## src/rtl/sdram_wr_arbiter.sv

```systemverilog
// rtl/sdram_wr_arbiter.sv - two-requester frame-granular arbiter feeding the SDRAM write FIFO
//
// Purpose: grants one requester a whole frame of FRAME_LEN words at a time,
// forwards its words into the SDRAM write FIFO with one cycle of latency and
// alternates ownership round-robin when both requesters are waiting.
//
// Ports:
//   clk_50m         - system clock, all logic on the rising edge
//   rst             - asynchronous active-high reset
//   sdram_init_done - SDRAM controller ready; low blocks grants and aborts a frame
//   fifo_full       - write-FIFO almost-full backpressure, stalls transfers
//   req0/req1       - frame-write request levels (0: pattern gen, 1: resize engine)
//   valid0/valid1   - data word valid from each requester
//   data0/data1     - data word from each requester
//   ready0/ready1   - word accepted this cycle when the matching valid is high
//   wr_en/wr_data   - registered FIFO write strobe and data
//   grant           - one-hot owner of the current frame, 00 when idle
//   frame_done      - one-cycle pulse after the last word of a frame
//   frame_abort     - one-cycle pulse when a frame is cut short by sdram_init_done
module sdram_wr_arbiter #(
  parameter int FIFO_WIDTH = 16,
  parameter int FRAME_LEN  = 384000
) (
  input  logic                  clk_50m,
  input  logic                  rst,
  input  logic                  sdram_init_done,
  input  logic                  fifo_full,
  input  logic                  req0,
  input  logic                  req1,
  input  logic                  valid0,
  input  logic                  valid1,
  input  logic [FIFO_WIDTH-1:0] data0,
  input  logic [FIFO_WIDTH-1:0] data1,
  output logic                  ready0,
  output logic                  ready1,
  output logic                  wr_en,
  output logic [FIFO_WIDTH-1:0] wr_data,
  output logic [1:0]            grant,
  output logic                  frame_done,
  output logic                  frame_abort
);

  localparam logic [31:0] FRAME_LEN_W = 32'(FRAME_LEN);

  typedef enum logic [1:0] {
    IDLE = 2'd0,
    XFER = 2'd1,
    DONE = 2'd2
  } state_t;

  state_t      state;
  state_t      state_nxt;
  logic [1:0]  grant_nxt;
  logic [31:0] beat_cnt;
  logic [31:0] beat_cnt_nxt;
  logic        rr_ptr;          // 0: requester 0 wins a tie, 1: requester 1 wins
  logic        rr_ptr_nxt;
  logic        frame_done_nxt;
  logic        frame_abort_nxt;
  logic        can_take;
  logic        beat;

  // The count guard keeps a frame from ever accepting more than FRAME_LEN words.
  assign can_take = (state == XFER) && !fifo_full && (beat_cnt < FRAME_LEN_W);
  assign ready0   = can_take & grant[0];
  assign ready1   = can_take & grant[1];
  assign beat     = (valid0 & ready0) | (valid1 & ready1);

  always_comb begin
    state_nxt       = state;
    grant_nxt       = grant;
    beat_cnt_nxt    = beat_cnt;
    rr_ptr_nxt      = rr_ptr;
    frame_done_nxt  = 1'b0;
    frame_abort_nxt = 1'b0;
    case (state)
      IDLE: begin
        if (sdram_init_done && (req0 || req1)) begin
          state_nxt    = XFER;
          beat_cnt_nxt = '0;
          if (req0 && req1) begin
            grant_nxt = rr_ptr ? 2'b10 : 2'b01;
          end else begin
            grant_nxt = req1 ? 2'b10 : 2'b01;
          end
        end
      end
      XFER: begin
        // Losing the controller outranks everything, including a final beat.
        if (!sdram_init_done) begin
          state_nxt       = IDLE;
          grant_nxt       = '0;
          beat_cnt_nxt    = '0;
          frame_abort_nxt = 1'b1;
        end else if (beat) begin
          beat_cnt_nxt = beat_cnt + 32'd1;
          if (beat_cnt == FRAME_LEN_W - 32'd1) begin
            state_nxt      = DONE;
            frame_done_nxt = 1'b1;
          end
        end
      end
      DONE: begin
        // Point at whoever did not own this frame.
        state_nxt  = IDLE;
        grant_nxt  = '0;
        rr_ptr_nxt = grant[0];
      end
      default: begin
        state_nxt = IDLE;
        grant_nxt = '0;
      end
    endcase
  end

  always_ff @(posedge clk_50m or posedge rst) begin
    if (rst) begin
      state       <= IDLE;
      grant       <= '0;
      beat_cnt    <= '0;
      rr_ptr      <= 1'b0;
      frame_done  <= 1'b0;
      frame_abort <= 1'b0;
    end else begin
      state       <= state_nxt;
      grant       <= grant_nxt;
      beat_cnt    <= beat_cnt_nxt;
      rr_ptr      <= rr_ptr_nxt;
      frame_done  <= frame_done_nxt;
      frame_abort <= frame_abort_nxt;
    end
  end

  always_ff @(posedge clk_50m or posedge rst) begin
    if (rst) begin
      wr_en   <= 1'b0;
      wr_data <= '0;
    end else begin
      wr_en   <= beat;
      wr_data <= beat ? (grant[1] ? data1 : data0) : '0;
    end
  end

endmodule
```

## config.mk

```make
export PLATFORM = asap7
export DESIGN_NAME = sdram_wr_arbiter
export DESIGN_NICKNAME = d
export VERILOG_FILES = /design/src/rtl/sdram_wr_arbiter.sv
export SDC_FILE = /design/constraint.sdc
export NUM_CORES = 1
export LEC_CHECK = 0
export BUFFER_PORTS_ARGS = -buffer_cell BUFx2_ASAP7_75t_R
export CAP_MARGIN = 20
export CELL_PAD_IN_SITES_DETAIL_PLACEMENT = 1
export CELL_PAD_IN_SITES_GLOBAL_PLACEMENT = 1
export CORE_ASPECT_RATIO = 1.25
export CORE_UTILIZATION = 48
export CORNER = WC
export CTS_BUF_LIST = BUFx8_ASAP7_75t_R BUFx16f_ASAP7_75t_R
export CTS_CLUSTER_DIAMETER = 20
export DETAILED_ROUTE_END_ITERATION = 10
export GPL_ROUTABILITY_DRIVEN = 0
export HOLD_SLACK_MARGIN = 10.0
export PLACE_DENSITY = 0.89
export SLEW_MARGIN = 20
export SYNTH_ARGS = -nofsm -noshare
export SYNTH_HDL_FRONTEND = slang
export SYNTH_SLANG_ARGS = --single-unit
```

## constraint.sdc

```tcl
# times in ps, capacitances in fF
create_clock -name clk_50m -period 1430 [get_ports clk_50m]
set_clock_uncertainty 15 [all_clocks]
set_input_delay 143 -clock clk_50m [delete_from_list [all_inputs] [get_ports clk_50m]]
set_output_delay 143 -clock clk_50m [all_outputs]
set_load 0.5 [all_outputs]
```

==> run_results.csv, run 1 <==
group,metric,value,unit
setup_path,worst_ep_required_time,1479,ps
min_path,hp-start,"beat_cnt[19]",
setup_path,crit_fanout,41,
min_path,min_path_type,"flop to flop",
synthesis,ys_seq_area_share,47.8,%
status,status,"complete, no violations",
global_route,grt_pass1_vias,3194,
clock_tree,cts_buffers,5,
timing,fin_crit_sh,45.8,%
synthesis,synthFlopType,"DFFASRHQNx1",
setup_path,path_class,"flop to flop",
global_route,grt_max_degree,42,
floorplanning,rows,39,
clock_tree,clockBufferDepth,2,
detailed_routing,drt-initial-drc-count,88,
detailed_routing,num_vias,3107,
pwr,pwr-share-seq,39.5,%
pwr,comb_power_share,19.1,%
clock_tree,clk_latency,72,ps
synthesis,synth_cell_type_count,34,
cells_and_area,final_nets,462,
timing,period_minus_slack,655,ps
cells_and_area,antennaDiodeCount,0,
floorplanning,dieArea,135,um2
synthesis,async_flop_share,100,%
floorplanning,core_region_area,89.8,um2
clock_tree,cts_htree_levels,2,
pwr,ir_worst_vdd,525,uV
synthesis,synth.most_common_cell,"DFFASRHQNx1",
clock_tree,cts_root_buffer,"BUFx8",
setup_path,reg2regPathDepth,5,
timing,setup_viol,0,
floorplanning,fp.dieW,10.6,um
cells_and_area,syn_to_final_growth,20.8,%
synthesis,ys_warn_count,1,
detailed_routing,dr_wl_m3,469,um
global_route,overflow,0,
timing,fmaxAchievable,1530,MHz
setup_path,start_kind,"flop",
detailed_routing,post_drt_wl_per_cell,1.79,um
synthesis,synth_cells,313,
setup_path,cp-end-kind,"flop",
timing,hold_viol_final,0,
pwr,switching_share,34.0,%
timing,finalSetupTns,0,ps
placement,portBuffers,62,
timing,rsz0062_at_grt,"no",
global_route,grt_pass1_wl,1.51,mm
timing,drv_slew,0,
placement,place_hpwl,691,um
cells_and_area,fin_cells,501,
detailed_routing,drtPass1Iterations,3,
detailed_routing,wl_m2,311,um
setup_path,worstReg2RegStart,"grant[1]",
clock_tree,cts_setup_buffers,0,
detailed_routing,ant_nets,0,
clock_tree,cts_tree,"done",
pwr,power_frac_clock,41.5,%
floorplanning,io_pins,63,
cells_and_area,seqCellArea,21.2,um2
pwr,total_power,0.0545,mW
floorplanning,start_util,49.4,%
global_route,gr-usage-all-layers,8.59,%
cells_and_area,drive_above_1_share,32.2,%
placement,dp_cells,493,
synthesis,synth.top_cells.by_count,"56 x DFFASRHQNx1, 44 x INVx1, 42 x AND2x2",
pwr,power_switching,0.0185,mW
detailed_routing,drc,0,
pwr,p_int,0.0354,mW
synthesis,synth_top_area_share,47.8,%
clock_tree,clk_pin_slew_worst_paths,30,ps
pwr,p_leak,532,nW
clock_tree,cts_hold_buf,0,
placement,pre_cts_ws,773,ps
placement,dpl_cell_area,52.3,um2
setup_path,crit_start,"grant[1]",
detailed_routing,vias_per_cell,6.20,
synthesis,yosys-top-cells-area,"DFFASRHQNx1 48%, AND2x2 8.3%, NOR2x1 5.5%",
detailed_routing,dr_wl_m4,87,um
cells_and_area,nFillCells,674,
clock_tree,postCtsResizedCells,0,
min_path,holdPathStages,1,
synthesis,synth_seq_cells,56,
cells_and_area,stdcell_area,53.6,um2
synthesis,synth_top_area_cell,"DFFASRHQNx1",
synthesis,netlist_area,44.4,um2
setup_path,cp.arrival,704,ps
cells_and_area,multiInputGateArea,19.7,um2
timing,setup_ws,775,ps
clock_tree,cts_num_sinks,56,
detailed_routing,wl,895,um
floorplanning,die_height,12.8,um
timing,relSlewSlack,29.9,%
synthesis,syn_avg_cell_area,0.142,um2
flow_run,max-cap-violations,0,
pwr,power_density,1020,nW/um2
timing,tightest_slew,224,ps
==> layout make-up <==
cell class,count,share of cell area [%]
clock buffers,5,1.63
clock inverters,3,0.897
inverters,45,3.72
multi-input cells,194,36.7
flip-flops and latches,56,39.6
well taps,78,4.24
tie cells,56,4.57
repair buffers,64,8.70
==> flip-flops by register name, indices dropped and copies added (netlist names) <==
register and count:
grant 2, rr_ptr 1, state 2, frame_done 1, frame_abort 1, wr_data 16
wr_en 1, beat_cnt 32
==> layer usage <==
| layer | GRT usage [%] | vias up | share of wire [%] |
|---|---|---|---|
| M1 | - | 1223 | - |
| M4 | 3.94 | 22 | 9.7 |
| M5 | 2.47 | 0 | 2.9 |
| M7 | 0 | - | 0 |
| M6 | 0 | 0 | 0 |
| M2 | 17.1 | 1714 | 35 |
| M3 | 18.5 | 148 | 52 |
==> cells in the final DEF, fill, tap and decap left out, drive strengths merged, types with 2 or more instances in the layout <==
cell type / count
NOR3: 2
DFFASRHQN: 56
AOI211: 5
AOI221: 2
AO221: 5
NAND2: 6
AO22: 2
AND5: 10
AND4: 23
OAI21: 3
AND3: 17
TIEHI: 56
AO32: 2
OR3: 8
AND2: 42
AO21: 21
NOR2: 28
OA21: 5
INV: 47
OR2: 5
BUF: 69
==> worst max-delay path, cell delays in order (launching register included) <==
cell,delay (ps)
DFFASRHQNx1,161
INVx2,90
AO22x1,72
AND4x2,154
OA21x2,114
NOR2x1,34
==> worst paths after layout <==
path / endpoint / slack [ps]
setup / recovery: beat_cnt[20] / 775
hold / removal: beat_cnt[19] / 72
setup reg to reg: beat_cnt[20] / 775
hold reg to reg: beat_cnt[19] / 72
max in group asynchronous: beat_cnt[15] / 1121
min in group asynchronous: wr_en / 96
==> stage by stage <==
step | utilization, % | hold WS, ps
4_1_cts | 59.7 | 72.0
2_1_floorplan | - | 66.2
5_1_grt | 59.7 | 74.1
3_3_place_gp | 58.2 | 71.9
6_report | 59.7 | 71.5
3_5_place_dp | 58.2 | 71.3
==> kinds of logic after synthesis <==
group / count (synthesis) / share of synthesized area [%]
simple gates: 143 / 30.2
buf+inv: 62 / 7.78
flops: 56 / 47.8
compound gates: 50 / 13.8
xor+xnor: 1 / 0.361
other cells: 1 / 0.0985
==> power groups by stage <==
| stage | combinational [mW] | sequential [mW] | clock [mW] |
|---|---|---|---|
| floorplan | 0.00833 | 0.0218 | 0 |
| global placement | 0.0102 | 0.0221 | 0 |
| detailed placement | 0.0104 | 0.0221 | 0 |
| CTS | 0.0104 | 0.0215 | 0.0230 |
| global route | 0.0110 | 0.0215 | 0.0242 |
| finish | 0.0104 | 0.0215 | 0.0226 |
Note: power is estimated with default switching activity, not from simulation.
==> run 2, diff against run 1 <==
Settings changed: CORE_UTILIZATION 48 to 41, PLACE_DENSITY 0.89 to 0.82.
Clock period 1430 ps to 545 ps, I/O delays scaled along.
==> run 2 against run 1 <==
  * Power increased to 2.6 times the previous value
  * Register-to-register slack lost 730 ps
  * Sequential power grew to 2.6 times the previous value
  * Critical path depth is 1 higher
  * Non-clock buffer count rose by 24
  * Clock-buffer cell count stayed put
  * Flip-flop and latch count is the same
  * Sequential share of layout area fell by 1.3 points
  * Final cell count rose by 6.0%
  * Clock power rose to 2.6 times the previous value
  * Global-route usage down 0.97 points
  * First-iteration DRC count up 19%
  * Critical endpoint is now ready1
  * Highest routed layer unchanged
==> run_results.csv, run 2 (same netlist as run 1, synthesis figures left out) <==
group,metric,value,unit
pwr,power_frac_clock,41.2,%
timing,relSlewSlack,38.5,%
status,status,"complete, no violations",
detailed_routing,drtPass1Iterations,4,
clock_tree,cts_num_sinks,56,
pwr,power_density,2580,nW/um2
pwr,ir_worst_vdd,1720,uV
setup_path,cp-end-kind,"primary output",
detailed_routing,vias_per_cell,6.17,
timing,fmaxAchievable,1870,MHz
pwr,p_leak,571,nW
floorplanning,io_pins,63,
setup_path,critPathSlowestCell,"DFFASRHQNx1",
pwr,p_int,0.0939,mW
min_path,min_path_type,"input pin to asynchronous set/reset pin",
pwr,pwr-share-seq,38.8,%
timing,period_minus_slack,534,ps
timing,tightest_slew,197,ps
timing,timing.hold.ws,14.0,ps
setup_path,crit_fanout,5,
global_route,gr-usage-all-layers,7.62,%
clock_tree,cts_htree_levels,2,
timing,fin_crit_sh,97.9,%
clock_tree,clk_pin_slew_worst_paths,30,ps
pwr,power_switching,0.0486,mW
floorplanning,dieArea,154,um2
global_route,grt_pass1_wl,1.50,mm
setup_path,reg2regPathDepth,6,
detailed_routing,drc,0,
clock_tree,clockBufferDepth,2,
detailed_routing,wl_m2,299,um
floorplanning,rows,42,
setup_path,crit_family,"simple AND/OR/NAND/NOR gates",
setup_path,regToRegEndpoint,"beat_cnt[18]",
setup_path,crit_top_cell,"BUFx2",
clock_tree,cts_root_buffer,"BUFx8",
floorplanning,core_region_area,105,um2
clock_tree,cts_tree,"done",
floorplanning,die_height,13.6,um
cells_and_area,drive_above_1_share,35.8,%
detailed_routing,ant_nets,0,
setup_path,worst_ep_required_time,476,ps
timing,drv_slew,0,
placement,portBuffers,62,
detailed_routing,drt-initial-drc-count,105,
detailed_routing,dr_wl_m3,483,um
cells_and_area,antennaDiodeCount,0,
setup_path,cp.arrival,464,ps
flow_run,max-cap-violations,0,
timing,hold_viol_final,0,
setup_path,path_class,"flop to primary output",
setup_path,start_kind,"flop",
timing,finalSetupTns,0,ps
setup_path,worstReg2RegStart,"beat_cnt[22]",
cells_and_area,layout_commonest_cell,"BUFx2",
detailed_routing,dr_wl_m4,93,um
detailed_routing,post_drt_wl_per_cell,1.71,um
cells_and_area,final_nets,486,
floorplanning,start_util,42.4,%
setup_path,path_cells,"OA31x2 -> OR5x1 -> BUFx2 -> NAND3x1 -> NOR2x1 -> BUFx2",
clock_tree,cts_buffers,5,
clock_tree,postCtsResizedCells,0,
cells_and_area,final_cell_mix,"85 x BUFx2, 56 x DFFASRHQNx1, 56 x TIEHIx1, 43 x INVx1, 42 x AND2x2",
cells_and_area,syn_to_final_growth,24.8,%
cells_and_area,regMostFlops,"beat_cnt",
setup_path,max_stage_delay,116,ps
cells_and_area,top_regs,"beat_cnt x32, wr_data x16",
setup_path,path_buf_inv,2,
floorplanning,fp.dieW,11.3,um
placement,place_hpwl,718,um
clock_tree,clk_latency,71,ps
timing,setup_viol,0,
global_route,overflow,0,
global_route,grt_pass1_vias,3337,
pwr,comb_power_share,20.0,%
global_route,grt_max_degree,30,
pwr,switching_share,33.9,%
detailed_routing,num_vias,3276,
setup_path,r2r_slack,47,ps
detailed_routing,wl,909,um
cells_and_area,largest_reg_flops,32,
timing,rsz0062_at_grt,"no",
## run 2: changes by cell type in the layout (fill, tap and decap cells not counted), sizes merged
cell and change:
BUF +24, CKINVDC -1, INV +1
## run 2: final cells by class
cell class,instances,area (um2)
clock buffers,5,0.875
tie cells,56,2.45
flip-flops and latches,56,21.2
repair buffers,88,6.46
well taps,84,2.45
fillers,740,49.3
multi-input cells,194,19.7
inverters,45,2.00
clock inverters,3,0.277
## run 2: worst reg2reg max path, stage delays in order, from the launching register on
cell and delay [ps]:
DFFASRHQNx1 94, AND4x1 58, AND5x1 66, AND4x2 92
BUFx3 57, AND5x1 63, OR3x1 27
## run 2: how the worst max path moves through the flow
stage,from,to,slack (ps),depth (start not counted)
finish,beat_cnt[12],ready1,11,6
global route,beat_cnt[12],ready1,1,6
CTS,beat_cnt[12],ready1,6,6
detailed placement,beat_cnt[21],beat_cnt[12],51,6
global placement,beat_cnt[22],beat_cnt[12],54,6
floorplan,state[0],beat_cnt[1],52,6
## run 2: power by group through the flow
stage          Sequential (mW)  Combinational [mW]  Clock, mW
2_1_floorplan           0.0569              0.0213          0
3_3_place_gp            0.0569              0.0282          0
3_5_place_dp            0.0569              0.0286          0
4_1_cts                 0.0555              0.0288     0.0603
5_1_grt                 0.0555              0.0306     0.0631
6_report                0.0554              0.0287     0.0589
## run 2: timing repair
item                       4_1_cts  5_1_grt
hold endpoints to repair         2        0
setup buffers                    0        2
hold buffers                     2        0
setup endpoints to repair        0        2
## run 2: per-stage QoR
| stage | worst slack, ps | utilization, % | area, um2 | total power, mW | instances |
|---|---|---|---|---|---|
| finish | 11.4 | 52.9 | 55.4 | 0.143 | 531 |
| floorplan | 51.9 | - | 46.8 | 0.0782 | 368 |
| global route | 0.971 | 52.9 | 55.4 | 0.149 | 531 |
| detailed placement | 51.0 | 51.5 | 54.0 | 0.0855 | 519 |
| global placement | 53.6 | 51.5 | 54.0 | 0.0851 | 519 |
| CTS | 5.84 | 52.8 | 55.3 | 0.145 | 529 |
## run 2: metal layers
layer	vias up	GRT usage, %	share of wire (%)
M1	1271	-	-
M2	1781	14.3	33
M3	194	17.0	53
M4	30	3.28	10
M5	0	2.43	3.5
M6	0	0	0
M7	-	0	0
